## config.mk

```make
export PLATFORM = ihp-sg13g2
export DESIGN_NAME = led_chaser_gen
export DESIGN_NICKNAME = d
export VERILOG_FILES = /design/src/rtl/led_pkg.sv /design/src/rtl/led_chaser_gen_tick_gen.sv /design/src/rtl/led_chaser_gen.sv
export SDC_FILE = /design/constraint.sdc
export NUM_CORES = 1
export LEC_CHECK = 0
export BUFFER_PORTS_ARGS = -buffer_cell sg13g2_buf_2
export CORE_AREA = 22 22 135 138
export DETAILED_ROUTE_END_ITERATION = 8
export DIE_AREA = 0 0 157 160
export HOLD_SLACK_MARGIN = 0.06
export PLACE_DENSITY_LB_ADDON = 0.05
export SETUP_SLACK_MARGIN = 0.3
export SLEW_MARGIN = 10
export SYNTH_ARGS = -nofsm -noshare
export SYNTH_HDL_FRONTEND = slang
export SYNTH_SLANG_ARGS = --single-unit
```

## constraint.sdc

```tcl
create_clock -name clk -period 1.6 [get_ports clk]
set_input_delay 0.32 -clock clk [delete_from_list [all_inputs] [get_ports clk]]
set_output_delay 0.32 -clock clk [all_outputs]
set_load 0.02 [all_outputs]
```

## src/rtl/led_pkg.sv

```systemverilog
// Shared definitions for the LED chaser: mode encodings and the speed-to-period shift.
package led_pkg;

    typedef enum logic [1:0] {
        MODE_ROTATE = 2'b00,
        MODE_BOUNCE = 2'b01,
        MODE_FILL   = 2'b10,
        MODE_HOLD   = 2'b11
    } mode_t;

    // Slowest speed (00) uses the longest period: BASE_TICKS << 3.
    function automatic logic [1:0] speed_shift(input logic [1:0] speed);
        return 2'd3 - speed;
    endfunction

endpackage

```

## src/rtl/led_chaser_gen_tick_gen.sv

```systemverilog
// Period counter: counts 0..period-1 while enabled and emits a registered one-cycle step.
module tick_gen (
    input  logic        clk,
    input  logic        rst,
    input  logic        en,
    input  logic [31:0] period,
    output logic        step
);

    logic [31:0] count;

    // ">=" lets a shortened period take effect at once when count is already past it.
    always_ff @(posedge clk) begin
        if (rst) begin
            count <= 32'd0;
            step  <= 1'b0;
        end else begin
            step <= 1'b0;
            if (en) begin
                if (count >= period - 32'd1) begin
                    count <= 32'd0;
                    step  <= 1'b1;
                end else begin
                    count <= count + 32'd1;
                end
            end
        end
    end

endmodule

```

## src/rtl/led_chaser_gen.sv

```systemverilog
// LED pattern generator: rotate, bounce, fill or hold, stepped by a programmable period.
module led_chaser_gen
    import led_pkg::*;
#(
    parameter int N_LED      = 8,
    parameter int BASE_TICKS = 50_000_000
) (
    input  logic             clk,
    input  logic             rst,
    input  logic             en,
    input  logic [1:0]       speed,
    input  logic [1:0]       mode,
    input  logic             dir,
    output logic [N_LED-1:0] led,
    output logic             tick
);

    localparam logic [N_LED-1:0] LED_ONE = {{(N_LED-1){1'b0}}, 1'b1};

    mode_t       mode_in;
    mode_t       mode_r;
    logic        mode_change;
    logic        bounce_up;
    logic        step;
    logic [31:0] period;

    assign mode_in     = mode_t'(mode);
    assign mode_change = (mode_in != mode_r);
    assign period      = 32'(BASE_TICKS) << speed_shift(speed);

    function automatic logic [N_LED-1:0] rotate_next(input logic [N_LED-1:0] p, input logic d);
        return d ? {p[N_LED-2:0], p[N_LED-1]} : {p[0], p[N_LED-1:1]};
    endfunction

    // Sets the lowest (d=1) or highest (d=0) clear bit; a full bar empties.
    function automatic logic [N_LED-1:0] fill_next(input logic [N_LED-1:0] p, input logic d);
        logic [N_LED-1:0] r;
        logic             found;
        r     = p;
        found = 1'b0;
        if (&p) begin
            r = '0;
        end else if (d) begin
            r = p | (p + 1'b1);
        end else begin
            for (int i = N_LED - 1; i >= 0; i--) begin
                if (!found && !p[i]) begin
                    r[i]  = 1'b1;
                    found = 1'b1;
                end
            end
        end
        return r;
    endfunction

    // A mode change resets the counter too, so a pending step is discarded.
    tick_gen u_tick_gen (
        .clk    (clk),
        .rst    (rst | mode_change),
        .en     (en && (mode_r != MODE_HOLD)),
        .period (period),
        .step   (step)
    );

    always_ff @(posedge clk) begin
        if (rst) begin
            led       <= LED_ONE;
            tick      <= 1'b0;
            bounce_up <= 1'b1;
            mode_r    <= MODE_ROTATE;
        end else if (mode_change) begin
            mode_r    <= mode_in;
            tick      <= 1'b0;
            bounce_up <= 1'b1;
            case (mode_in)
                MODE_ROTATE, MODE_BOUNCE: led <= LED_ONE;
                MODE_FILL:                led <= '0;
                default:                  led <= led;
            endcase
        end else begin
            tick <= step;
            if (step) begin
                case (mode_r)
                    MODE_ROTATE: led <= rotate_next(led, dir);
                    MODE_BOUNCE: begin
                        if (bounce_up) begin
                            led <= led << 1;
                            if (led[N_LED-2]) bounce_up <= 1'b0;
                        end else begin
                            led <= led >> 1;
                            if (led[1]) bounce_up <= 1'b1;
                        end
                    end
                    MODE_FILL:   led <= fill_next(led, dir);
                    default:     led <= led;
                endcase
            end
        end
    end

endmodule

```

### Word-level counts from Yosys, hierarchy flattened

Cells that the tools add are included.

| cells by class | value |
|---|---|
| reduce and logical (&&, ||, !) cells | 39 |
| eq/ne operators | 14 |
| muxes and demuxes | 69 |
| add/subtract/negate cells | 4 |
| bitwise logic cells | 3 |
| magnitude comparators | 1 |
| shift-type cells | 1 |

Operator list:

| kind | count |
|---|---|
| $mux 1 | 60 |
| $mux 8 | 6 |
| $ne 5x5->1 const B | 7 |
| $add 32x1->32 const B | 1 |
| $ge 32x32->1 | 1 |
| $mux 32 | 1 |
| $shl 26x2->32 const A | 1 |
| $sub 32x1->32 const B | 1 |
| $reduce_and 4->1 | 7 |
| $pmux 8 s3 | 1 |
| $pmux 8 s2 | 1 |
| $logic_not 1->1 | 14 |
| $add 8x1->8 const B | 1 |
| $logic_and 1x1->1 | 8 |
| $or 8x8->8 | 1 |
| $reduce_and 8->1 | 1 |
| $reduce_or 2->1 | 3 |
| $eq 2x1->1 const B | 2 |
| $eq 2x2->1 const B | 2 |
| $logic_not 2->1 | 2 |
| $reduce_bool 4->1 | 1 |
| $ne 3x1->1 const B | 1 |
| $reduce_and 3->1 | 1 |
| $ne 2x2->1 | 1 |
| other kinds (6) | 6 |

| word-level totals | value |
|---|---|
| logic and storage cells | 144 |
| register bits | 45 |
| output and inout port bits | 9 |

### Logic depth before layout (Yosys ltp)

Gate-level depths: netlist of run 1.

| logic depth | value |
|---|---|
| depth after elaboration | 69 |
| depth in mapped cells | 8 |
| mapped depth without buffers | 6 |

### Cells and area by module

A second synthesis of run 1 with hierarchy kept.

| second synthesis, totals | value |
|---|---|
| cells, all modules | 641 |
| area, all modules | 8870.0 µm² |

By module, submodules not included:

| module | cells an instance | area each (µm²) | instances |
|---|---|---|---|
| tick_gen | 471 | 6600.5 | 1 |
| led_chaser_gen | 170 | 2269.5 | 1 |

### Least setup slack after synthesis of run 1

OpenSTA, ideal clock, no wires.

| path | value |
|---|---|
| kind | input -> register |
| start point | input port speed[0] |
| end point | register u_tick_gen.count[24] |
| buffers on the path | 2 |
| slack | 0.166 ns |
| arrival | 1.303 ns |
| cell stages on the path | 8 |
| cells stage by stage | buf_16 -> xor2_1 -> a22oi_1 -> o21ai_1 -> nand2_2 -> nor4_2 -> buf_8 -> nor3_2 |

| between the ends | value |
|---|---|
| longest elaborated chain between the ends | 5 |

RTL lines:

| item | line | RTL |
|---|---|---|
| start, declared | led_chaser_gen.sv:11 | `input logic [1:0] speed,` |
| $sub 2x2->2 | led_pkg.sv:13 | `return 2'd3 - speed;` |
| $shl 26x2->32 | led_chaser_gen.sv:29 | `assign period = 32'(BASE_TICKS) << speed_shift(speed);` |
| $sub 32x1->32 | led_chaser_gen_tick_gen.sv:20 | `if (count >= period - 32'd1) begin` |
| $ge 32x32->1 | led_chaser_gen_tick_gen.sv:20 |  |
| $mux 32 | led_chaser_gen_tick_gen.sv:20 |  |
| end signal, assigned | led_chaser_gen_tick_gen.sv:24 | `count <= count + 32'd1;` |
| end, declared | led_chaser_gen_tick_gen.sv:10 | `logic [31:0] count;` |

No other way between the ends.
A chain may end at the register's enable or synchronous reset.

### Worst setup path in the final report of run 1

| path | value |
|---|---|
| start point | register u_tick_gen.count[3] |
| end point | register u_tick_gen.count[21] |

| between the ends | value |
|---|---|
| longest elaborated chain between the ends | 2 |

RTL lines:

| item | line |
|---|---|
| $add 32x1->32 or $ge 32x32->1 (tied branches) | led_chaser_gen_tick_gen.sv:24, led_chaser_gen_tick_gen.sv:20 |
| $mux 32 * | led_chaser_gen_tick_gen.sv:20 |

Mark *: on every way between the ends. The rest lies on a longest branch, timed or not.

==> results of run 1 <==
==> final cells by class <==
type                            instances  area (um^2)
Fill cell                             758         5790
Multi-Input combinational cell        302         3410
Sequential cell                        42         2100
Timing Repair Buffer                   97          969
Tie cell                               42          305
Clock buffer                            9          131
Inverter                               12         65.3
Clock inverter                          6         32.7
==> kinds of logic after synthesis <==
family	after synthesis	share of synthesized area [%]
AO/OA/AOI/OAI	82	14.7
buffers and inverters	41	6.85
multiplexers	11	3.49
AND/OR/NAND/NOR	182	32.0
other	1	0.127
XOR/XNOR	27	6.85
flip-flops	42	36.0
==> repair_timing <==
item / in CTS / in global routing
setup buffers: 5 / 27
pin swaps: 7 / 32
gates resized for setup: 22 / 49
setup endpoints to repair: 24 / 34
hold endpoints to repair: 0 / 0
==> metal layers <==
metal / track usage, % / vias to the layer above / share of wire (%)
Metal4: 0 / 0 / 6.1
Metal2: 16.8 / 1326 / 56
Metal5: 0 / - / 0
Metal1: - / 1611 / -
Metal3: 8.79 / 104 / 38
==> path summary, 6_finish.rpt <==
kind	from	endpoint	slack, ns
worst min-delay path	rst	led[1]$_SDFFE_PP0P_	0.27
worst min register to register	u_tick_gen.count[6]$_SDFFE_PP0P_	u_tick_gen.count[6]$_SDFFE_PP0P_	0.35
worst max register to register	u_tick_gen.count[3]$_SDFFE_PP0P_	u_tick_gen.count[21]$_SDFFE_PP0P_	0.30
worst max-delay path	u_tick_gen.count[3]$_SDFFE_PP0P_	u_tick_gen.count[21]$_SDFFE_PP0P_	0.30
==> state kept, by name, summed over array words and instances (netlist names) <==
name and count:
tick 1, bounce_up 1, mode_r 2, u_tick_gen.step 1, led 8, u_tick_gen.count 29
==> power breakdown <==
part,total [mW],switching [mW],internal (mW)
logic,0.151,0.0907,0.0599
clock network,0.489,0.270,0.218
registers,1.43,0.00724,1.42
total,2.07,0.368,1.70
==> cells in the final DEF, fill, tap and decap left out, types with 2 or more instances in the layout <==
cell and instances:
sg13g2_nand4_1 12, sg13g2_inv_1 18, sg13g2_xnor2_1 12, sg13g2_or2_1 5
sg13g2_xor2_1 15, sg13g2_or3_1 3, sg13g2_buf_4 16, sg13g2_nor2_1 21
sg13g2_nor2b_2 2, sg13g2_buf_2 25, sg13g2_nand2_1 24, sg13g2_mux2_1 11
sg13g2_a21oi_1 18, sg13g2_a221oi_1 5, sg13g2_a22oi_1 17, sg13g2_and2_1 14
sg13g2_a21o_1 10, sg13g2_and4_1 2, sg13g2_buf_1 56, sg13g2_nand3b_1 4
sg13g2_nor2b_1 9, sg13g2_dfrbpq_2 22, sg13g2_nand2_2 7, sg13g2_and4_2 2
sg13g2_buf_8 8, sg13g2_and3_1 5, sg13g2_nor4_2 6, sg13g2_nand3_1 18
sg13g2_dfrbpq_1 20, sg13g2_a21oi_2 2, sg13g2_nor3_1 12, sg13g2_nand2b_1 5
sg13g2_nor3_2 26, sg13g2_tiehi 42, sg13g2_nor4_1 2, sg13g2_o21ai_1 29
==> results.md, run 1 <==
Outcome:
- The flow ran to the end, and the final reports show no timing, DRC or antenna violations.

Placed design:
- The area of placed instances is around 6200 um^2.
- At the end of routability-driven placement, the weighted congestion stood at approximately 0.48.
- The placed cell count is between 400 and 500.
- The worst-case setup slack after placement is ~0.0056 ns.
- During placement, the flow inserted port buffers numbering 16.
- The HPWL after detailed placement is approximately 8600 um.

Worst setup path:
- The worst setup path is captured at a register.
- The data required time at the worst endpoint is 1.71 ns.
- In this design, the stage delay of the slowest critical-path cell is around 0.22 ns.
- The cell with the largest stage delay on the worst path is sg13g2_dfrbpq_2.
- For the worst flop-to-flop path, the logic depth is 8.
- Traced cell by cell, the critical path runs through nand4_1, buf_2, buf_8, buf_1, nor4_2, nand2_2, xor2_1, nor3_2.
- The largest fanout on the critical path is 6.
- The type of origin of the critical path is a register.
- The critical path start-end classification is register to register.
- The arrival time at the worst endpoint is 1.41 ns.
- The count of buffer and inverter cells on the critical path is 3.
- The number of cells on the critical path is 8.
- Grouping stages by cell kind, the critical path spends the most delay in simple AND/OR/NAND/NOR gates.

Clock tree:
- The H-tree was split into 3 levels.
- For this design, the CTS-stage hold fixing added 0 buffers.
- Clock latency on the worst-skew pair, taken at its later pin, is 0.24 ns.
- The number of buffers between clock root and the deepest sink is 2.
- The clock slew at the register clock pins of the worst setup and hold paths is around 0.050 ns.
- TritonCTS built the clock tree.
- The count of clock tree sinks is between 40 and 50.
- The number of buffers created by CTS is 9.
- The tree is rooted in a sg13g2_buf_4.

Synth:
- In this run, synthesis produced a sequential element count of 42.
- The most common cell in the synthesized netlist is sg13g2_dfrbpq_1.
- The largest total area in the synthesized netlist belongs to sg13g2_dfrbpq_1.
- Synthesis produced about 390 cells.
- The count of distinct cell types in the synthesized netlist is 36.
- The count of yosys warnings during synthesis is 1.
- By count the netlist is led by sg13g2_dfrbpq_1 (42), sg13g2_nand2_1 (30), sg13g2_o21ai_1 (29).
- A synthesized cell averages 14.8 um^2.
- For this run, the register share of the synthesized area comes to a little over a third.
- The fraction of synthesized cell area taken by the top area cell type is between 30% and 40%.
- Yosys attributes the largest share of cell area to sg13g2_dfrbpq_1 (36%), sg13g2_nor3_2 (5.7%), sg13g2_o21ai_1 (4.6%).
- Summing every instance area after synthesis gives approximately 5700 um^2.
- Among all flip-flop cells after synthesis, the most frequent one is sg13g2_dfrbpq_1.

STA:
- In this run the tightest slew margin relative to its limit is 89.9%.
- Setup repair after global routing could not meet its margin everywhere.
- The slew at the pin closest to its max-slew limit is around 0.25 ns.
- The number of max-slew violations in the final report was 0.
- The total of endpoints with negative setup slack in the final report is 0.
- Final hold analysis gives a worst-case slack of about 0.27 ns.
- The final critical path takes up 81.5% of the cycle.
- The final worst slack is 0.295 ns.
- The worst-case clock skew is a little under 0.01 ns.
- The number of endpoints with negative hold slack in the final report is 0.
- The total negative slack for setup checks is 0 ns.
- The max-fanout violation count was 0.
- The maximum frequency from static timing analysis is 766 MHz.
- For the finished layout, the period the worst path requires is 1.30 ns.

Global route:
- The global-route usage over all layers is under 10%.
- Entering global routing, the biggest net connects 9 pins.
- The via count of the first global-routing pass came to 2890.
- The initial antenna violation count came to 0.
- Summed over all layers, the global routing overflow is 0.
- The first global-routing pass estimated between 15000 and 20000 um of wire.

Die:
- From bottom edge to top edge, the die measures roughly 160 um.
- The number of well taps is 0.
- The core region is 12800 um^2.
- Measured along the x axis, the die boundary spans between 150 and 200 um.
- Pin placement for this block handled 17 I/O pins.
- The initial utilization of the core area, before any placement, comes to 44.7%.
- The die covers approximately 25000 um^2.
- The site row count is 30.

Detailed routing:
- The average wire per standard cell is around 23 um.
- Using the TritonRoute via totals, the vias-per-cell ratio works out to 5.96.
- The number of DRC violations after detailed routing is 0.
- After detailed routing, the Metal3 layer carries 4400 um of wire.
- The antenna violation net count after detailed routing is 0.
- The final wirelength is roughly 12000 um.
- Summing over every cut layer, the via total after detailed routing is about 3000.
- The first detailed-routing pass ran for 4 iterations.
- The number of DRC markers after the initial detailed-route iteration is 180.
- The Metal2 wire length is between 6000 and 7000 um.
- The sum of Metal4 wire segment lengths after detailed routing is between 700 and 800 um.

Final layout:
- The proportion of layout cells with a drive suffix above 1 is between 20% and 30%.
- The non-filler instance count after layout is 510.
- The layout-stage area growth over the synthesis result is 22.4%.
- The post-layout utilization of the core is a little over half.
- After the last flow step, the layout net total stands at 514.
- The post-route standard cell area excluding fillers is around 7000 um^2.
- 0 antenna diodes ended up in the layout.

Run:
- The max-capacitance violation count is 0.

Power:
- Overall power consumption after layout is estimated at slightly above 2 mW.
- Dividing total power by cell area gives a power density of 295 nW/um^2.
- Summed over all cells, the static leakage comes to 387 nW.
- The peak supply drop is roughly 3.4 mV.

Worst hold path:
- The worst hold path stage count is 2.
- The tightest min-delay check is of the input port to register type.
No activity file was read; power rests on OpenSTA's default activity.
==> run 2, diff against run 1 <==
- clock period: 1.6 -> 1.15 ns (I/O delays scaled with it)
==> run 2 against run 1 <==
Net effect: the flow now finishes with violations (negative setup slack); wire length up 14%; clock power up 37%; register-to-register slack worse by 0.44 ns; global-route usage up 1.0 points; power up 44%; maximum frequency up 0.81%; combinational power up 110%; worst hold slack better by 0.034 ns; design area up 21%; utilization up 12 points; critical endpoint is now u_tick_gen.count[26]$_SDFFE_PP0P_.
==> results.md, run 2 (synthesized netlist as in run 1, its figures left out) <==
STA:
- The post-route clock period utilization is 113% (+31 points).
- The headroom to the max-slew limit is 91.3% (+1.5 points).
- The number of max-slew violations in the final report is 0 (unchanged).
- The total of endpoints with negative setup slack in the final report was 34 (+34).
- The slew at the pin closest to its max-slew limit is 0.217 ns (-0.0367 ns).
- The maximum frequency from static timing analysis came to 773 MHz (+0.81%).
- The clock period minus worst slack came to 1.29 ns (-0.0105 ns).
- The max-fanout violation count came to 0 (unchanged).
- The worst hold slack is 0.304 ns (+0.0339 ns).
- The worst-case clock skew came to 0.0101 ns (+0.000352 ns).
- The number of endpoints with negative hold slack in the final report is 0 (unchanged).
- Setup repair after global routing could not meet its margin everywhere.
- The final worst slack was -0.144 ns (-0.439 ns).

Final layout:
- The largest registers in the layout are u_tick_gen.count: 29 flops, led: 8 flops, mode_r: 2 flops.
- The proportion of layout cells with a drive suffix above 1 came to 30.3% (+6.7 points).
- The antenna diode count is 0 (unchanged).
- The number of nets at the end of the flow is 612 (+19%).
- The post-layout utilization of the core is 66.5% (+12 points).
- The post-route standard cell area excluding fillers is 8500 um^2 (+21%).
- The count of fill cells added during filler insertion was 678 (-11%).
- The library cell used most frequently in the layout, excluding fill and tap cells, is sg13g2_buf_1.
- In the layout the commonest cells are sg13g2_buf_1 (111), sg13g2_buf_2 (44), sg13g2_tiehi (42), sg13g2_nor3_2 (33), sg13g2_o21ai_1 (29).
- The flip-flop count of the largest register, all copies and words added is 29 (unchanged).
- The layout-stage area growth over the synthesis result is 48.5%.
- Counting flops per register, the top entry is u_tick_gen.count.

Detailed routing:
- The number of DRC markers after the initial detailed-route iteration is 221 (+23%).
- The average wire per standard cell is 21.7 um (-4.2%).
- The count of TritonRoute iterations in the first routing pass was 4 (unchanged).
- The number of DRC violations after detailed routing is 0 (unchanged).
- The Metal2 wire length is 7670 um (+20%).
- The sum of Metal4 wire segment lengths after detailed routing was 606 um (-15%).
- The via count normalized by instance count is 5.66 (-5.1%).
- The antenna violation net count after detailed routing came to 0 (unchanged).
- The final wirelength is 13200 um (+14%).
- The total length of routed Metal3 wires came to 4890 um (+11%).
- The detailed-route via count is 3439 (+13%).

Power:
- The net switching power is 0.533 mW (+45%).
- The fraction of power spent switching nets is 17.9% (+0.13 points).
- The total power of the final layout is 2.97 mW (+44%).
- The share of power burned in combinational logic is 10.7% (+3.4 points).
- The design internal power is 2.44 mW (+44%).
- The sequential share of power is 66.6% (-2.5 points).
- The peak supply drop is 3.84 mV (+13%).
- The power share of the clock group is 22.6% (-1.0 points).
- The power density relative to cell area is 350 nW/um^2 (+19%).
- The static leakage came to 324 nW (-16%).

Clock tree:
- The number of buffers inserted by hold repair at cts was 0 (unchanged).
- The number of buffers between clock root and the deepest sink is 2 (unchanged).
- The cell chosen for the clock root is sg13g2_buf_4.
- The H-tree level count was 3 (unchanged).
- The clock network latency to the later pin of the worst-skew pair was 0.24 ns (about the same).
- The count of clock tree sinks was 42 (unchanged).
- The clock slew at the register clock pins of the worst setup and hold paths came to 0.05 ns (about the same).
- The number of buffers created by CTS is 9 (unchanged).
- TritonCTS built the clock tree.

Outcome:
- The run finished, with violations left.
- The checks that failed: negative setup slack.

Placed design:
- The number of port buffers is 16 (unchanged).
- The HPWL after detailed placement came to 9720 um (+13%).
- The placer congestion estimate is 0.472 (-0.78%).
- The area of placed instances came to 7200 um^2 (+15%).
- The worst-case setup slack after placement came to -0.252 ns (-0.257 ns).

Global route:
- The initial antenna violation count is 0 (unchanged).
- The sum of overflow across all layers after global routing is 0 (unchanged).
- The largest net degree at the start of global routing is 9 (unchanged).
- The global-route usage over all layers is 7.24% (+1.0 points).
- The via count of the first global-routing pass is 3435 (+19%).
- The first-pass GRT wire length is 21000 um (+18%).

Die:
- The I/O pin count is 17 (unchanged).
- The area of the core was 12800 um^2 (unchanged).
- The die area came to 25100 um^2 (unchanged).
- The initial standard-cell utilization of the core is 44.7% (unchanged).
- The number of well taps is 0 (unchanged).
- The vertical extent of the die was 160 um (unchanged).
- The site row count was 30 (unchanged).
- The die width is 157 um (unchanged).

Worst setup path:
- The type of origin of the critical path is a register.
- The data required time at the worst endpoint is 1.25 ns (-0.46 ns).
- The arrival time at the worst endpoint came to 1.40 ns (about the same).
- STA classifies the critical path endpoint as a register.
- The largest fanout on the critical path is 3 (-3).
- The critical path start-end classification is register to register.

Worst hold path:
- The worst hold path belongs to the class input port to register.

Run:
- The max-capacitance violation count is 0 (unchanged).
[run 2: stage by stage]
stage | cells | TNS (ns)
after CTS | 598 | -2.53
after global routing | 608 | -6.12
after floorplan | 427 | -4.12
after global placement | 566 | -6.99
after detailed placement | 566 | -7.19
final | 608 | -2.71
[run 2: area by class of cell]
cell class | count | area [um^2] | share of cell area [%]
tie cells | 42 | 305 | 3.59
repair buffers | 195 | 2340 | 27.6
clock inverters | 6 | 32.7 | 0.384
inverters | 12 | 65.3 | 0.768
clock buffers | 9 | 131 | 1.54
flip-flops and latches | 42 | 2090 | 24.6
multi-input cells | 302 | 3530 | 41.6
[run 2: path summary, 6_finish.rpt]
kind / endpoint / slack [ns] / cells after the start / from
worst max register to register: u_tick_gen.count[26]$_SDFFE_PP0P_ / -0.14 / 8 / u_tick_gen.count[16]$_SDFFE_PP0P_
worst min-delay path: led[1]$_SDFFE_PP0P_ / 0.30 / 3 / rst
worst min register to register: led[7]$_SDFFE_PP0P_ / 0.36 / 2 / led[7]$_SDFFE_PP0P_
worst max-delay path: u_tick_gen.count[26]$_SDFFE_PP0P_ / -0.14 / 8 / u_tick_gen.count[16]$_SDFFE_PP0P_
[run 2: timing repair]
| item | in CTS | in global routing |
|---|---|---|
| setup endpoints to repair | 46 | 46 |
| resized for setup | 92 | 41 |
| pin swaps | 50 | 43 |
| setup buffers | 17 | 10 |
[run 2: layer usage]
metal | vias to the layer above | global-route usage [%] | part of all wire (%)
Metal1 | 1815 | - | -
Metal2 | 1536 | 20.0 | 58
Metal3 | 88 | 9.98 | 37
Metal4 | 0 | 0.0362 | 4.6
Metal5 | - | 0 | 0
[run 2: critical path, cell delays in order, from the launching register on]
cell and delay, ns:
sg13g2_dfrbpq_2 0.20, sg13g2_and4_1 0.18, sg13g2_buf_2 0.10, sg13g2_nand4_1 0.11
sg13g2_nor4_1 0.13, sg13g2_buf_2 0.14, sg13g2_nand3_1 0.09, sg13g2_xor2_1 0.13
sg13g2_nor3_2 0.07
[run 2: power by group through the flow]
stage | Sequential, mW | Combinational [mW] | Clock (mW)
floorplan | 2.01 | 0.151 | 0
global placement | 2.00 | 0.237 | 0
detailed placement | 2.00 | 0.241 | 0
CTS | 1.98 | 0.298 | 0.686
global route | 1.98 | 0.349 | 0.747
finish | 1.98 | 0.319 | 0.672
==> run 3, diff against run 2 <==
- ABC_CLOCK_PERIOD_IN_PS: default -> 1200
- CTS_CLUSTER_DIAMETER: default -> 100
- clock period: 1.15 -> 1.2 ns (I/O delays scaled with it)
==> run 3 against run 2 <==
Net effect: the run still ends with negative setup slack unresolved; utilization down 3.4 points; setup slack better by 0.10 ns; die area unchanged; highest routed layer is now Metal5; critical endpoint unchanged; first-iteration DRC count down 27%; clock skew down 0.0056 ns; sequential share of layout area up 1.3 points; non-clock buffer count down 24; design area down 5.1%; clock power down 8.5%; count of clock-buffer cells in the layout unchanged; wire length down 7.9%; critical path type unchanged.
==> results.md, run 3 (synthesized netlist as in run 1, its figures left out) <==
Global route:
- The initial antenna violation count is 0 (unchanged).
- The via count of the first global-routing pass is 3321 (-3.3%).
- The sum of overflow across all layers after global routing came to 0 (unchanged).
- The first-pass GRT wire length came to 19700 um (-6.3%).
- The global-route usage over all layers is 6.69% (-0.54 points).
- The largest net degree at the start of global routing is 9 (unchanged).

Final layout:
- In the layout the commonest cells are sg13g2_buf_1 (96), sg13g2_tiehi (42), sg13g2_buf_2 (40), sg13g2_nor3_2 (33), sg13g2_o21ai_1 (29).
- The number of nets at the end of the flow came to 588 (-3.9%).
- The proportion of layout cells with a drive suffix above 1 is 29.5% (-0.81 points).
- The antenna diode count was 0 (unchanged).
- The flip-flop count of the largest register, all copies and words added was 29 (unchanged).
- The area used by multi-input combinational logic is 3530 um^2 (-0.21%).
- The commonest non-fill, non-tap cell in the layout is sg13g2_buf_1.
- Ranked by flip-flop count, first place goes to u_tick_gen.count.
- The count of fill cells added during filler insertion came to 709 (+4.6%).
- The area used by sequential logic in the layout is 2090 um^2 (unchanged).
- The layout-stage area growth over the synthesis result is 41.0%.
- The largest registers in the layout are u_tick_gen.count: 29 flops, led: 8 flops, mode_r: 2 flops.
- The non-filler instance count after layout is 584 (-3.9%).
- The post-layout utilization of the core is 63.1% (-3.4 points).

Outcome:
- The flow ran to the end, but the final reports show violations.
- The final reports fail on negative setup slack.

STA:
- The headroom to the max-slew limit is 92.4% (+1.1 points).
- The worst hold slack came to 0.196 ns (-0.109 ns).
- Setup repair after global routing could not meet its margin everywhere.
- The post-route clock period utilization is 104% (-8.9 points).
- The final worst slack is -0.0437 ns (+0.100 ns).
- The maximum frequency from static timing analysis is 804 MHz (+4.1%).
- The number of max-slew violations in the final report is 0 (unchanged).
- The worst-case clock skew was 0.00449 ns (-0.00558 ns).
- The clock period minus worst slack is 1.24 ns (-0.0505 ns).
- The max-fanout violation count was 0 (unchanged).
- The total of endpoints with negative setup slack in the final report came to 29 (-15%).
- The slew at the pin closest to its max-slew limit was 0.190 ns (-0.0271 ns).
- The number of endpoints with negative hold slack in the final report came to 0 (unchanged).

Worst setup path:
- The critical path goes through and3_2, nand3_1, buf_4, nor4_1, buf_2, nand3_1, xor2_1, nor3_2.
- The cell type with the highest occurrence count on the critical path is sg13g2_nand3_1.
- The critical path start-end classification is register to register.
- The count of buffer and inverter cells on the critical path is 2 (unchanged).
- Grouping stages by cell kind, the critical path spends the most delay in simple AND/OR/NAND/NOR gates.
- The worst register-to-register path begins at u_tick_gen.count[0]$_SDFFE_PP0P_.
- For this design, the slowest cell found on the critical path is sg13g2_dfrbpq_2.
- STA classifies the critical path startpoint as a register.
- The arrival time at the worst endpoint is 1.35 ns (-0.05 ns).
- The startpoint of the worst setup timing path is u_tick_gen.count[0]$_SDFFE_PP0P_.
- The largest fanout on the critical path is 5 (+2).
- The cell depth of the worst flop-to-flop path is 8 (unchanged).
- The capturing element type of the critical path is a register.
- The number of cells on the critical path came to 8 (unchanged).
- The stage delay of the slowest cell on the critical path came to 0.20 ns (about the same).
- The data required time at the worst endpoint is 1.30 ns (+0.05 ns).

Clock tree:
- The number of buffers created by CTS is 9 (unchanged).
- The clock network latency to the later pin of the worst-skew pair is 0.23 ns (about the same).
- The clock slew at the register clock pins of the worst setup and hold paths was 0.05 ns (about the same).
- The H-tree level count is 3 (unchanged).
- The number of buffers between clock root and the deepest sink is 2 (unchanged).
- The count of clock tree sinks is 42 (unchanged).
- The cell chosen for the clock root is sg13g2_buf_4.
- The clock tree from TritonCTS is done.
- The number of buffers inserted by hold repair at cts is 0 (unchanged).

Die:
- The area of the core was 12800 um^2 (unchanged).
- The die width is 157 um (unchanged).
- The I/O pin count was 17 (unchanged).
- The vertical extent of the die is 160 um (unchanged).
- The site row count is 30 (unchanged).
- The initial standard-cell utilization of the core is 44.7% (unchanged).
- The die area is 25100 um^2 (unchanged).
- The number of well taps is 0 (unchanged).

Detailed routing:
- The via count normalized by instance count was 5.74 (+1.4%).
- The count of TritonRoute iterations in the first routing pass was 4 (unchanged).
- The detailed-route via count is 3350 (-2.6%).
- The number of DRC markers after the initial detailed-route iteration is 161 (-27%).
- The final wirelength is 12100 um (-7.9%).
- The antenna violation net count after detailed routing is 0 (unchanged).
- The average wire per standard cell is 20.8 um (-4.2%).
- The number of DRC violations after detailed routing is 0 (unchanged).

Power:
- The total power of the final layout is 2.80 mW (-5.7%).
- The static leakage is 341 nW (+5.4%).
- The peak supply drop is 4.96 mV (+29%).
- The power density relative to cell area came to 348 nW/um^2 (-0.62%).

Run:
- The max-capacitance violation count is 0 (unchanged).

Placed design:
- The number of port buffers is 16 (unchanged).
- The placed cell count came to 547 (-3.4%).
- The HPWL after detailed placement is 9330 um (-4.0%).
- The placer congestion estimate is 0.472 (unchanged).
- The worst-case setup slack after placement was -0.274 ns (-0.0219 ns).

Worst hold path:
- The startpoint identified for the worst hold timing path is rst.
- The worst hold path stage count is 2 (-1).
- The class of the most critical hold timing path is input port to register.
## run 3: timing repair
item                                   CTS  global route
setup buffers                           14             8
pin swaps                               45            25
endpoints found under the hold margin    0             0
setup endpoints to repair               44            44
resized for setup                       89            24
## run 3: report_power, final
part,internal [mW],switching (mW)
clock,0.291,0.324
sequential,1.90,0.00559
combinational,0.140,0.148
total,2.33,0.478
## run 3: final timing paths
kind	to	slack (ns)
min	led[6]$_SDFFE_PP0P_	0.20
min reg2reg	led[7]$_SDFFE_PP0P_	0.34
max	u_tick_gen.count[26]$_SDFFE_PP0P_	-0.04
max reg2reg	u_tick_gen.count[26]$_SDFFE_PP0P_	-0.04
## run 3: layout make-up
| type | count | share of cell area (%) |
|---|---|---|
| Multi-Input combinational cell | 302 | 43.7 |
| Timing Repair Buffer | 171 | 23.8 |
| Clock buffer | 9 | 1.62 |
| Clock inverter | 6 | 0.405 |
| Tie cell | 42 | 3.78 |
| Inverter | 12 | 0.810 |
| Sequential cell | 42 | 25.9 |
## run 3: per-layer routing
layer,track usage [%],wire length (um)
Metal3,9.35,4520
Metal5,0,11
Metal2,18.4,6940
Metal4,0,647
## run 3: metrics by stage
| step | setup TNS (ns) | instance area, um^2 |
|---|---|---|
| 5_1_grt | -3.00 | 8070 |
| 4_1_cts | -0.779 | 7900 |
| 3_5_place_dp | -6.70 | 7040 |
| 6_report | -0.514 | 8070 |
| 2_1_floorplan | -3.04 | 6190 |
| 3_3_place_gp | -5.33 | 7040 |
